==> src/rtl/slave_resp_router_if.sv <==
`default_nettype none
// +------------------------------------------------------------------+
// | slave_resp_router_if : request/response bundle at one bank port  |
// | Rev 1.0                                                          |
// +------------------------------------------------------------------+
interface slave_resp_router_if #(
    parameter int N_MASTER    = 4,
    parameter int DATA_WIDTH  = 32,
    parameter int MEM_LATENCY = 1
);
    localparam int CNT_WIDTH = $clog2(MEM_LATENCY + 1);

    logic                  data_req_i;
    logic                  data_gnt_i;
    logic [N_MASTER-1:0]   data_ID_i;
    logic [DATA_WIDTH-1:0] mem_rdata_i;
    logic                  err_clr_i;
    logic [N_MASTER-1:0]   data_r_valid_o;
    logic [DATA_WIDTH-1:0] data_r_rdata_o;
    logic [CNT_WIDTH-1:0]  outstanding_o;
    logic                  err_o;

    modport slave (
        input  data_req_i, data_gnt_i, data_ID_i, mem_rdata_i, err_clr_i,
        output data_r_valid_o, data_r_rdata_o, outstanding_o, err_o
    );

    modport master (
        output data_req_i, data_gnt_i, data_ID_i, mem_rdata_i, err_clr_i,
        input  data_r_valid_o, data_r_rdata_o, outstanding_o, err_o
    );
endinterface
`default_nettype wire

==> src/rtl/slave_resp_router.sv <==
`default_nettype none
// +------------------------------------------------------------------+
// | slave_resp_router : routes bank read data back to the one-hot    |
// | master that issued the request, after a fixed bank latency.      |
// | Rev 1.0                                                          |
// +------------------------------------------------------------------+
module slave_resp_router #(
    parameter int N_MASTER    = 4,
    parameter int DATA_WIDTH  = 32,
    parameter int MEM_LATENCY = 1
) (
    input  wire logic          clk,
    input  wire logic          rst_n,
    slave_resp_router_if.slave bus
);
    localparam int CNT_WIDTH = $clog2(MEM_LATENCY + 1);
    localparam logic [CNT_WIDTH-1:0] c_cnt_one = CNT_WIDTH'(1);

    logic                 w_accept;
    logic                 w_id_ok;
    logic                 w_inc;
    logic                 w_dec;
    logic [MEM_LATENCY-1:0] r_vld;
    logic [N_MASTER-1:0]  r_id [MEM_LATENCY];
    logic [CNT_WIDTH-1:0] r_cnt;
    logic                 r_err;

    assign w_accept = bus.data_req_i & bus.data_gnt_i;
    assign w_id_ok  = $onehot(bus.data_ID_i);
    assign w_inc    = w_accept & w_id_ok;
    assign w_dec    = r_vld[MEM_LATENCY-1];

    // Fixed-latency ID pipeline; a malformed ID enters as a bubble.
    always_ff @(posedge clk) begin
        if (!rst_n) begin
            r_vld <= '0;
            for (int i = 0; i < MEM_LATENCY; i++) begin
                r_id[i] <= '0;
            end
        end else begin
            r_vld[0] <= w_inc;
            r_id[0]  <= bus.data_ID_i;
            for (int i = 1; i < MEM_LATENCY; i++) begin
                r_vld[i] <= r_vld[i-1];
                r_id[i]  <= r_id[i-1];
            end
        end
    end

    always_ff @(posedge clk) begin
        if (!rst_n) begin
            r_cnt <= '0;
        end else if (w_inc && !w_dec) begin
            r_cnt <= r_cnt + c_cnt_one;
        end else if (!w_inc && w_dec) begin
            r_cnt <= r_cnt - c_cnt_one;
        end
    end

    // A new bad ID takes priority over a simultaneous clear.
    always_ff @(posedge clk) begin
        if (!rst_n) begin
            r_err <= 1'b0;
        end else if (w_accept && !w_id_ok) begin
            r_err <= 1'b1;
        end else if (bus.err_clr_i) begin
            r_err <= 1'b0;
        end
    end

    assign bus.data_r_valid_o = r_vld[MEM_LATENCY-1] ? r_id[MEM_LATENCY-1] : '0;
    assign bus.data_r_rdata_o = r_vld[MEM_LATENCY-1] ? bus.mem_rdata_i : '0;
    assign bus.outstanding_o  = r_cnt;
    assign bus.err_o          = r_err;

endmodule
`default_nettype wire

==> src/flat_wrapper.sv <==
// flat-port wrapper written by rule: the top's interface ports become plain ports
module slave_resp_router_flat 
#(
    parameter int N_MASTER    = 4,
    parameter int DATA_WIDTH  = 32,
    parameter int MEM_LATENCY = 1
)
  (clk, rst_n, bus_data_req_i, bus_data_gnt_i, bus_data_ID_i, bus_mem_rdata_i, bus_err_clr_i, bus_data_r_valid_o, bus_data_r_rdata_o, bus_outstanding_o, bus_err_o);
  slave_resp_router_if #(.N_MASTER(N_MASTER), .DATA_WIDTH(DATA_WIDTH), .MEM_LATENCY(MEM_LATENCY)) bus_i ();
  input  wire logic clk;
  input  wire logic rst_n;
  input wire logic [$bits(bus_i.data_req_i)-1:0] bus_data_req_i;
  input wire logic [$bits(bus_i.data_gnt_i)-1:0] bus_data_gnt_i;
  input wire logic [$bits(bus_i.data_ID_i)-1:0] bus_data_ID_i;
  input wire logic [$bits(bus_i.mem_rdata_i)-1:0] bus_mem_rdata_i;
  input wire logic [$bits(bus_i.err_clr_i)-1:0] bus_err_clr_i;
  output wire logic [$bits(bus_i.data_r_valid_o)-1:0] bus_data_r_valid_o;
  output wire logic [$bits(bus_i.data_r_rdata_o)-1:0] bus_data_r_rdata_o;
  output wire logic [$bits(bus_i.outstanding_o)-1:0] bus_outstanding_o;
  output wire logic [$bits(bus_i.err_o)-1:0] bus_err_o;
  assign bus_i.data_req_i = bus_data_req_i;
  assign bus_i.data_gnt_i = bus_data_gnt_i;
  assign bus_i.data_ID_i = bus_data_ID_i;
  assign bus_i.mem_rdata_i = bus_mem_rdata_i;
  assign bus_i.err_clr_i = bus_err_clr_i;
  assign bus_data_r_valid_o = bus_i.data_r_valid_o;
  assign bus_data_r_rdata_o = bus_i.data_r_rdata_o;
  assign bus_outstanding_o = bus_i.outstanding_o;
  assign bus_err_o = bus_i.err_o;
  slave_resp_router #(.N_MASTER(N_MASTER), .DATA_WIDTH(DATA_WIDTH), .MEM_LATENCY(MEM_LATENCY)) u_core (.clk(clk), .rst_n(rst_n), .bus(bus_i));
endmodule
==> config.mk <==
export PLATFORM = ihp-sg13g2
export DESIGN_NAME = slave_resp_router_flat
export DESIGN_NICKNAME = d
export VERILOG_FILES = /design/src/rtl/slave_resp_router_if.sv /design/src/rtl/slave_resp_router.sv /design/src/flat_wrapper.sv
export SDC_FILE = /design/constraint.sdc
export NUM_CORES = 1
export LEC_CHECK = 0
export ABC_AREA = 1
export BUFFER_PORTS_ARGS = -buffer_cell sg13g2_buf_2
export CAP_MARGIN = 20
export CORE_AREA = 17 17 80 83
export DETAILED_ROUTE_END_ITERATION = 8
export DIE_AREA = 0 0 97 100
export PLACE_DENSITY = 0.66
export SLEW_MARGIN = 10
export SYNTH_ARGS = -nofsm -noshare
export SYNTH_HDL_FRONTEND = slang
export SYNTH_SLANG_ARGS = --single-unit
==> constraint.sdc <==
create_clock -name clk -period 0.8 [get_ports clk]
set_input_delay 0.08 -clock clk [delete_from_list [all_inputs] [get_ports clk]]
set_output_delay 0.08 -clock clk [all_outputs]
set_load 0.02 [all_outputs]
==> ihp-sg13g2_excerpts/config.mk <==
# Excerpt of ihp-sg13g2/config.mk
# A value set with ?= is a default, which the design's own settings replace.
export DONT_USE_CELLS += \
sg13g2_lgcp_1 \
sg13g2_sighold \
sg13g2_slgcp_1 \
sg13g2_dfrbp_2
export IO_PLACER_V ?= Metal2
export IO_PLACER_H ?= Metal3
export MIN_ROUTING_LAYER    ?= Metal2
export MAX_ROUTING_LAYER    ?= Metal5
==> ihp-sg13g2_excerpts/tech.lef <==
# Excerpt of ihp-sg13g2/lef/sg13g2_tech.lef
LAYER Metal2
  TYPE ROUTING ;
  DIRECTION VERTICAL ;
  PITCH 0.48 ;
  WIDTH 0.20 ;
END Metal2
LAYER Metal3
  TYPE ROUTING ;
  DIRECTION HORIZONTAL ;
  PITCH 0.42 ;
  WIDTH 0.20 ;
END Metal3
LAYER Metal4
  TYPE ROUTING ;
  DIRECTION VERTICAL ;
  PITCH 0.48 ;
  WIDTH 0.20 ;
END Metal4
LAYER Metal5
  TYPE ROUTING ;
  DIRECTION HORIZONTAL ;
  PITCH 0.42 ;
  WIDTH 0.20 ;
END Metal5
# Excerpt of ihp-sg13g2/lef/sg13g2_stdcell.lef
SITE CoreSite
  CLASS CORE ;
  SIZE 0.48 BY 3.78 ;
END CoreSite
==> ihp-sg13g2_excerpts/setRC.tcl <==
# Excerpt of ihp-sg13g2/setRC.tcl
# Resistance in kohm and capacitance in pF, per um of wire. Final timing uses extracted values instead.
set_layer_rc -layer Metal2 -resistance 2.53519E-03 -capacitance 1.69121E-04
set_layer_rc -layer Metal3 -resistance 1.54329E-03 -capacitance 1.82832E-04
set_layer_rc -layer Metal4 -resistance 6.31424E-04 -capacitance 1.66454E-04
set_layer_rc -layer Metal5 -resistance 6.84051E-04 -capacitance 8.57431E-05
set_wire_rc -signal -resistance 2.07259E-03 -capacitance 1.73072E-04
set_wire_rc -clock -resistance 2.48603E-03 -capacitance 1.44812E-04
==> ihp-sg13g2_excerpts/cells.lib <==
/* Excerpt of the cell library that the flow read, with its values unchanged. It holds, for a
   selection of cell families, the type with the most total area after synthesis. It also covers
   part of the worst setup path after synthesis. Some of that path's arcs have their delay table,
   with only the index points near the path's slews and loads. Where several tables fit an arc's
   edges, the slowest sets its delay; tables that set no delay on this path are left out. Further
   tables are examples, with their first few index points only. Everything else is left out. */
/* ihp-sg13g2/lib/sg13g2_stdcell_typ_1p20V_25C.lib */
library (sg13g2_stdcell_typ_1p20V_25C) {
  delay_model : table_lookup;
  capacitive_load_unit (1,pf);
  leakage_power_unit : "1pW";
  time_unit : "1ns";
  voltage_unit : "1V";
  nom_temperature : 25;
  nom_voltage : 1.2;
  operating_conditions (sg13g2_stdcell_typ_1p20V_25C) {
    process : 1;
    temperature : 25;
    voltage : 1.2;
  }
  power_lut_template (POWER_7x7ds1) {
    variable_1 : input_transition_time;
    variable_2 : total_output_net_capacitance;
  }
  lu_table_template (TIMING_DELAY_7x7ds1) {
    variable_1 : input_net_transition;
    variable_2 : total_output_net_capacitance;
  }
  power_lut_template (passive_POWER_7x1ds1) {
    variable_1 : input_transition_time;
  }
  cell (sg13g2_dfrbpq_1) {
    area : 48.9888;
    cell_leakage_power : 510.516;
    pin (Q) {
      direction : "output";
      function : "IQ";
      timing () {
        related_pin : "CLK";
        timing_sense : non_unate;
        timing_type : rising_edge;
        cell_rise (TIMING_DELAY_7x7ds1) {
          index_1 ("0.0186, 0.0966");
          index_2 ("0.0234, 0.039");
          values ( \
            "0.221556, 0.264872", \
            "0.259702, 0.303134" \
          );
        }
      }
    }
    pin (CLK) {
      direction : "input";
      capacitance : 0.00276968;
      rise_capacitance : 0.00296935;
      fall_capacitance : 0.00253673;
      internal_power () {
        rise_power (passive_POWER_7x1ds1) {
          index_1 ("0.0186, 0.0966, 0.174");
          values ( \
            "0.0110468, 0.0106605, 0.0106869" \
          );
        }
      }
    }
    pin (D) {
      direction : "input";
      capacitance : 0.00141962;
      rise_capacitance : 0.00140953;
      fall_capacitance : 0.00142972;
    }
    pin (RESET_B) {
      direction : "input";
      capacitance : 0.00508666;
      rise_capacitance : 0.00509659;
      fall_capacitance : 0.00507838;
    }
    ff (IQ,IQN) {
      clear : "RESET_B'";
      clocked_on : "CLK";
      next_state : "D";
    }
  }
  cell (sg13g2_inv_1) {
    area : 5.4432;
    cell_leakage_power : 63.0032;
    pin (Y) {
      direction : "output";
      function : "!(A)";
    }
    pin (A) {
      direction : "input";
      capacitance : 0.00286745;
      rise_capacitance : 0.0029192;
      fall_capacitance : 0.00281571;
    }
  }
  cell (sg13g2_nand2_1) {
    area : 7.2576;
    cell_leakage_power : 81.2456;
    pin (Y) {
      direction : "output";
      function : "!(A*B)";
      timing () {
        related_pin : "A";
        timing_sense : negative_unate;
        timing_type : combinational;
        cell_rise (TIMING_DELAY_7x7ds1) {
          index_1 ("0.0186, 0.0966");
          index_2 ("0.001, 0.0234");
          values ( \
            "0.022718, 0.0868603", \
            "0.0437056, 0.129513" \
          );
        }
      }
      internal_power () {
        related_pin : "B";
        rise_power (POWER_7x7ds1) {
          index_1 ("0.0186, 0.0966, 0.174");
          index_2 ("0.001, 0.0234, 0.039");
          values ( \
            "0.00191815, 0.00206323, 0.00203896", \
            "0.00176814, 0.00192937, 0.00193448", \
            "0.00188254, 0.00186873, 0.00190522" \
          );
        }
      }
    }
    pin (A) {
      direction : "input";
      capacitance : 0.00288593;
      rise_capacitance : 0.00292764;
      fall_capacitance : 0.00284422;
    }
    pin (B) {
      direction : "input";
      capacitance : 0.00297812;
      rise_capacitance : 0.00309603;
      fall_capacitance : 0.0028602;
    }
  }
  cell (sg13g2_nor2b_2) {
    area : 12.7008;
    pin (Y) {
      direction : "output";
      function : "!(A+!B_N)";
      timing () {
        related_pin : "A";
        timing_sense : negative_unate;
        timing_type : combinational;
        cell_fall (TIMING_DELAY_7x7ds1) {
          index_1 ("0.0186, 0.0966, 0.174");
          index_2 ("0.001, 0.0468");
          values ( \
            "0.0200522, 0.0762119", \
            "0.0392955, 0.122412", \
            "0.0494213, 0.157155" \
          );
        }
      }
    }
    pin (A) {
      direction : "input";
      capacitance : 0.00567165;
      rise_capacitance : 0.00582798;
      fall_capacitance : 0.00551533;
    }
    pin (B_N) {
      direction : "input";
      capacitance : 0.00268047;
      rise_capacitance : 0.00272502;
      fall_capacitance : 0.00263592;
    }
  }
  cell (sg13g2_xor2_1) {
    area : 14.5152;
    pin (X) {
      direction : "output";
      function : "(A^B)";
      timing () {
        related_pin : "A";
        timing_sense : positive_unate;
        timing_type : combinational;
        when : "!B";
        cell_rise (TIMING_DELAY_7x7ds1) {
          index_1 ("0.0186, 0.0966, 0.174, 0.3294");
          index_2 ("0.001, 0.0234");
          values ( \
            "0.0718354, 0.20564", \
            "0.108702, 0.241829", \
            "0.133612, 0.266107", \
            "0.170334, 0.302101" \
          );
        }
      }
    }
    pin (A) {
      direction : "input";
      capacitance : 0.00574527;
      rise_capacitance : 0.00581365;
      fall_capacitance : 0.00567688;
    }
    pin (B) {
      direction : "input";
      capacitance : 0.00513561;
      rise_capacitance : 0.00521677;
      fall_capacitance : 0.00505445;
    }
  }
}
### After elaboration in Yosys (flattened, before gate mapping)

Memory sizes are Yosys's and may differ from the RTL's.
Cells that the tools add are included.

| word-level totals | value |
|---|---|
| register bits after elaboration | 3 |
| RAM bits | 4 |
| input bits | 41 |
| output and inout bits | 38 |
| logic and storage cells | 31 |
| memories | 1 |

| cells by class | value |
|---|---|
| add/subtract/negate cells | 5 |
| equal/unequal tests | 1 |
| multiplexer cells | 10 |
| bitwise logic cells | 2 |
| reduce and logical (&&, ||, !) cells | 9 |

Memory list:

| name | depth | bits a word | read ports | clocked after Yosys merged registers in | write ports | line | text |
|---|---|---|---|---|---|---|---|
| u_core.r_id | 1 | 4 | 1 | 0 | 1 | slave_resp_router.sv:24 | `logic [N_MASTER-1:0] r_id [MEM_LATENCY];` |

Operators with widths:

| kind | number |
|---|---|
| 32-bit 2-to-1 mux | 1 |
| 4-bit 2-to-1 mux | 2 |
| 1-bit 2-to-1 mux | 7 |
| 1-bit by 1-bit adder with 2-bit output | 2 |
| 2-bit nonzero test | 2 |
| 4-bit OR reduction | 1 |
| 3-bit adder | 1 |
| 3-bit by 1-bit == test with 1-bit output (second input constant) | 1 |
| 1-bit logical AND | 3 |
| 1-bit zero test | 3 |
| 1-bit AND | 2 |
| 1-bit adder (second input constant) | 1 |
| 1-bit subtractor (second input constant) | 1 |

### Longest topological paths before layout

| depth | value |
|---|---|
| depth after elaboration | 8 |
| depth in mapped cells | 5 |
| depth with buffers taken out | 5 |

### Worst setup path before layout

Ideal clock, no wire load.

| timing | value |
|---|---|
| path type | flip-flop to flip-flop |
| from | register u_core.r_cnt, in the netlist u_core.bus.outstanding_o |
| to | register u_core.r_cnt, in the netlist u_core.bus.outstanding_o |
| setup time | 0.118 ns |
| data arrival time | 0.558 ns |
| required time | 0.682 ns |
| slack | 0.124 ns |
| stages on the path, launching flop included | 5 |
| path buffers | 0 |
| period minus slack after synthesis | 0.676 ns |
| cells stage by stage | dfrbpq_1 xor2_1 nand4_1 nand2_1 nor2b_2 |

| on the way | value |
|---|---|
| cells in the longest elaborated chain, start to end | 3 |
| elaborated cells between the ends (all ways) | 4 |
| classes of those cells | add/sub (2); mux (2) |

Ends and longest elaborated chain:

| what | line | text |
|---|---|---|
| from (decl) | slave_resp_router.sv:25 | `logic [CNT_WIDTH-1:0] r_cnt;` |
| from (signal assigned) | slave_resp_router.sv:54 | `r_cnt <= r_cnt + c_cnt_one;` |
| from (signal assigned) | slave_resp_router.sv:56 | `r_cnt <= r_cnt - c_cnt_one;` |
| 1-bit subtractor | slave_resp_router.sv:56 |  |
| 1-bit 2-to-1 mux | slave_resp_router.sv:55 | `end else if (!w_inc && w_dec) begin` |
| 1-bit 2-to-1 mux * | slave_resp_router.sv:53 | `end else if (w_inc && !w_dec) begin` |

Every way passes the cells marked *; elsewhere a longest branch is shown, timed or not. The select of a mux whose other input is x is not followed.
A chain may end at the register's enable or synchronous reset.

### Worst setup path after layout

| timing | value |
|---|---|
| from | register u_core.r_vld |
| to | output bus_data_r_rdata_o[4] |

| on the way | value |
|---|---|
| cells in the longest elaborated chain, start to end | 1 |

Ends and longest elaborated chain:

| what | line | text |
|---|---|---|
| from (decl) | slave_resp_router.sv:23 | `logic [MEM_LATENCY-1:0] r_vld;` |
| from (signal, indexed assignment) | slave_resp_router.sv:44 | `r_vld[i] <= r_vld[i-1];` |
| 32-bit 2-to-1 mux | slave_resp_router.sv:72 | `assign bus.data_r_rdata_o = r_vld[MEM_LATENCY-1] ? bus.mem_rdata_i : '0;` |
| to (decl) | flat_wrapper.sv:18 | `output wire logic [$bits(bus_i.data_r_rdata_o)-1:0] bus_data_r_rdata_o;` |

No other way between the ends.

### Cells and area after synthesis, for the excerpt's cell types

Instances and area:

| cell | number | area (µm²) |
|---|---|---|
| dfrbpq_1 | 7 | 342.9 |
| nand2_1 | 44 | 319.3 |
| inv_1 | 42 | 228.6 |
| xor2_1 | 1 | 14.5 |
| nor2b_2 | 1 | 12.7 |
| other types (13) | 17 | 192.3 |
| total | 112 | 1110.4 |

### Worst setup path after synthesis, arc by arc

Ideal clock, no wire load.

| launch | value |
|---|---|
| path type | flip-flop to flip-flop |
| launch clock arrival | 0.0000 ns |

Arc by arc:

| cell | arc | edge in and out | input slew (ns) | fanout | load (pF) | cell delay (ns) |
|---|---|---|---|---|---|---|
| dfrbpq_1 | CLK->Q | rise->rise | 0.0000 | 2 | 0.0258 | 0.2192 |
| xor2_1 | A->X | rise->rise | 0.1128 | 2 | 0.0054 | 0.1398 |
| nand4_1 | D->Y | rise->fall | 0.0786 | 1 | 0.0028 | 0.1177 |
| nand2_1 | A->Y | fall->rise | 0.0729 | 1 | 0.0058 | 0.0544 |
| nor2b_2 | A->Y | rise->fall | 0.0443 | 1 | 0.0014 | 0.0270 |

| end of the path | value |
|---|---|
| data arrival time | 0.5580 ns |
| required time | 0.6820 ns |
| slack | 0.1240 ns |

==> impl_metrics.csv <==
group,metric,value,unit
outcome,run_status,"finished with violations",
outcome,violations,"setup timing",
floorplanning,floorplan.initialDensity,29.42,%
clock_network,clock_sinks,7,
flow_run,max_cap_viol_count,0,
sta,timing.final.crit_share,101.5,%
route,routed_wl,4335,um
sta,period_minus_slack,0.8116,ns
synth,yosys.area_share.simple,38.56,%
route,ant_nets,0,
synth,synth.distinct_cells,18,
sta,crit_path_setup_slack_layout,-0.01165,ns
floorplanning,die_area,9700,sq um
finish,multi_input_comb_area,546.1,sq um
sta,final-hold-violation-count,0,
sta,worst-slew-pin-transition,0.1077,ns
sta,setup_total_negative_slack,-0.01165,ns
worst_hold_path,worst_hold_path_cells,3,
sta,setup_viol,1,
route,detailroute.via_count,815,
pwr,p_clk_share,17.6,%
route,post-route-drc-count,0,
synth,synth_compound_area_share,0.8170,%
clock_network,h-tree-depth,1,
sta,fmax,1232,MHz
worst_hold_path,hold_path_class,"input port to flop",
finish,drive_above_1_share,62.93,%
sta,drv_fanout,0,
clock_network,cts_buffer_count,3,
pwr,p_total,0.8788,mW
finish,nNetsFinal,247,
place,place.gp.congestion,0.5214,
floorplanning,dieHeight,100,um
sta,final.setup_skew,0.00005386,ns
worst_setup_path,reg2reg_depth,4,
floorplanning,placeableCoreArea,3774,sq um
worst_setup_path,slowest_cell_on_crit_path,"dfrbpq_2",
pwr,vdd_drop_max,14.22,mV
worst_setup_path,timing.critical_path.arrival,0.73,ns
floorplanning,ioPinCount,79,
synth,syn_avg_cell_area,9.914,sq um
floorplanning,tap_cells,0,
pwr,switching_power,0.1815,mW
clock_network,clock_root_buffer_master,"buf_2",
worst_setup_path,worst-setup-path-type,"flop to output port",
route,wl_per_cell,21.15,um
worst_setup_path,critical_path.max_stage_delay,0.22,ns
pwr,switching_share,20.65,%
synth,post_synth_mux_area_share,0,%
grt,wire_length_of_the_first_global_routing_pass,5688,um
place,hpwlAfterDp,3553,um
synth,synth-seq-cells,7,
synth,synth-xor-area-share,3.922,%
synth,synth_cells,112,
place,port_buffers,78,
synth,mappedNetlistArea,1110,sq um
worst_setup_path,timing.critical_path.cells,"buf_8, buf_16, nand2_2, inv_2, buf_8",
route,route.detailed.vias_per_inst,3.976,
grt,first_global_vias,793,
finish,diodes,0,
clock_network,ctsLongestPathBuffers,2,
pwr,power_per_cell_area,368.9,nW/um^2
grt,grt_start_max_net_pins,9,
clock_network,post_cts_clock_slew_at_the_launch_and_capture_registers_of_the_worst_setup_and_hold_paths,0.04,ns
worst_setup_path,critical_path_s_most_frequent_cell,"buf_8",
sta,max_slew_margin,95.70,%
synth,main_combinational_cell_family_by_area_after_synthesis,"simple AND/OR/NAND/NOR gates",
worst_setup_path,cp_max_fo,8,
clock_network,worst_skew_pair.late_latency,0.15,ns
grt,global_route.overflow_total,0,
worst_setup_path,timing.critical_path.from_type,"flop",
clock_network,tritoncts,"done",
pwr,internal_power_component,0.6972,mW
route,drt_pass1_iterations,3,
finish,stdcell_area,2382,sq um
finish,area.sequential,344.7,sq um
grt,antenna_violations_before_repair,0,
sta,grt_setup_unrepaired,"yes",
floorplanning,floorplan.rows,16,
route,detailroute.wirelength.metal4,148,um
pwr,leakage,112.8,nW
pwr,power.combinational.fraction,25.9,%
place,postPlaceCellArea,1889,sq um
synth,synth-warning-count,1,
grt,global_route.usage.total,5.639,%
sta,fin_worst_hold_slack,0.08829,ns
sta,report.final.slew_viol_count,0,
synth,synth.yosys.seq_area_share,30.88,%
route,routedLengthmetal2,2705,um
route,first_iter_violations,31,
finish,fill_cells,216,
finish,areaGrowthSynthToFinish,114.5,%
worst_setup_path,required,0.72,ns
route,wl_metal3,1482,um
pwr,part_of_the_total_power_dissipated_in_sequential_elements,56.5,%
worst_setup_path,crit_path_end_kind,"output port",
floorplanning,chipWidth,97,um
-- power groups by stage --
stage	registers, mW	logic [mW]	clock network, mW
3_3_place_gp	0.501	0.179	0
6_report	0.497	0.228	0.154
3_5_place_dp	0.501	0.184	0
5_1_grt	0.497	0.245	0.172
4_1_cts	0.496	0.200	0.160
2_1_floorplan	0.504	0.0745	0
-- cells in the mapped netlist --
library cell | number | area (sq um)
nand2_1 | 44 | 319.3
inv_1 | 42 | 228.6
dfrbpq_1 | 7 | 342.9
buf_2 | 3 | 27.22
nand2b_2 | 2 | 29.03
xnor2_1 | 2 | 29.03
a21oi_1 | 1 | 9.072
buf_8 | 1 | 23.59
nand2_2 | 1 | 10.89
nand2b_1 | 1 | 9.072
nand3_1 | 1 | 9.072
nand4_1 | 1 | 10.89
nor2_1 | 1 | 7.258
nor2_2 | 1 | 10.89
nor2b_2 | 1 | 12.70
or2_1 | 1 | 9.072
tiehi | 1 | 7.258
xor2_1 | 1 | 14.52
-- registers in the layout (all words and copies together) (netlist names) --
signal                    flops
u_core.r_id                   4
u_core.r_vld                  1
u_core.bus.outstanding_o      1
u_core.bus.err_o              1
-- per-layer routing --
layer   track usage, %  share of wire (%)
Metal2           16.09                 62
Metal3           7.064                 34
Metal4          0.9590                3.4
Metal5               0                  0
-- path summary, 6_finish.rpt --
check                                 startpoint                  endpoint  slack (ns)
worst max-delay path                u_core.r_vld     bus_data_r_rdata_o[4]       -0.01
worst min-delay path            bus_data_ID_i[1]         u_core.r_id[0][1]        0.09
worst max register to register      u_core.r_vld  u_core.bus.outstanding_o        0.04
worst min register to register  u_core.bus.err_o          u_core.bus.err_o        0.30
-- cells by family after synthesis --
| kind of cell | Yosys count |
|---|---|
| and+or+nand+nor | 54 |
| buffers and inverters | 46 |
| DFF | 7 |
| xor gates and xnor gates | 3 |
| AOI/OAI and AO/OA | 1 |
| other | 1 |
-- layout by cell type (no fill, tap or decap), types with 2 or more instances in the layout --
| master | synthesis | layout |
|---|---|---|
| inv_2 | 0 | 17 |
| buf_8 | 1 | 20 |
| buf_16 | 0 | 2 |
| tiehi | 1 | 7 |
| buf_1 | 0 | 2 |
| nand2_2 | 1 | 19 |
| buf_2 | 3 | 66 |
| xnor2_1 | 2 | 2 |
| nand2_1 | 44 | 26 |
| inv_1 | 42 | 26 |
| dfrbpq_1 | 7 | 6 |
| nand2b_2 | 2 | 2 |
-- what timing repair did --
item / CTS / global route
setup endpoints to repair: 27 / 29
setup buffers: 2 / 1
resized for setup: 23 / 40
pin swaps: 0 / 1
hold buffers: 0 / 0
-- critical path: cells and delay by family (launching register included) --
family	cells	cell delay, ns
buffers and inverters	4	0.29
flip-flops	1	0.22
AND/OR/NAND/NOR	1	0.06
-- final cells by class --
| type | count | area share [%] |
|---|---|---|
| Inverter | 42 | 10.89 |
| Multi-Input combinational cell | 58 | 22.92 |
| Sequential cell | 7 | 14.47 |
| Timing Repair Buffer | 87 | 48.21 |
| Clock buffer | 3 | 1.142 |
| Clock inverter | 1 | 0.2285 |
| Tie cell | 7 | 2.133 |
-- stage by stage --
stage	setup WS, ns	util, %	std cells
finish	-0.01165	63.13	205
global route	-0.04376	63.13	205
CTS	-0.006540	56.06	204
detailed placement	0.08029	50.05	198
global placement	0.1090	50.05	198
floorplan	0.1240	-	118
Power figures use the tool's default switching activity.
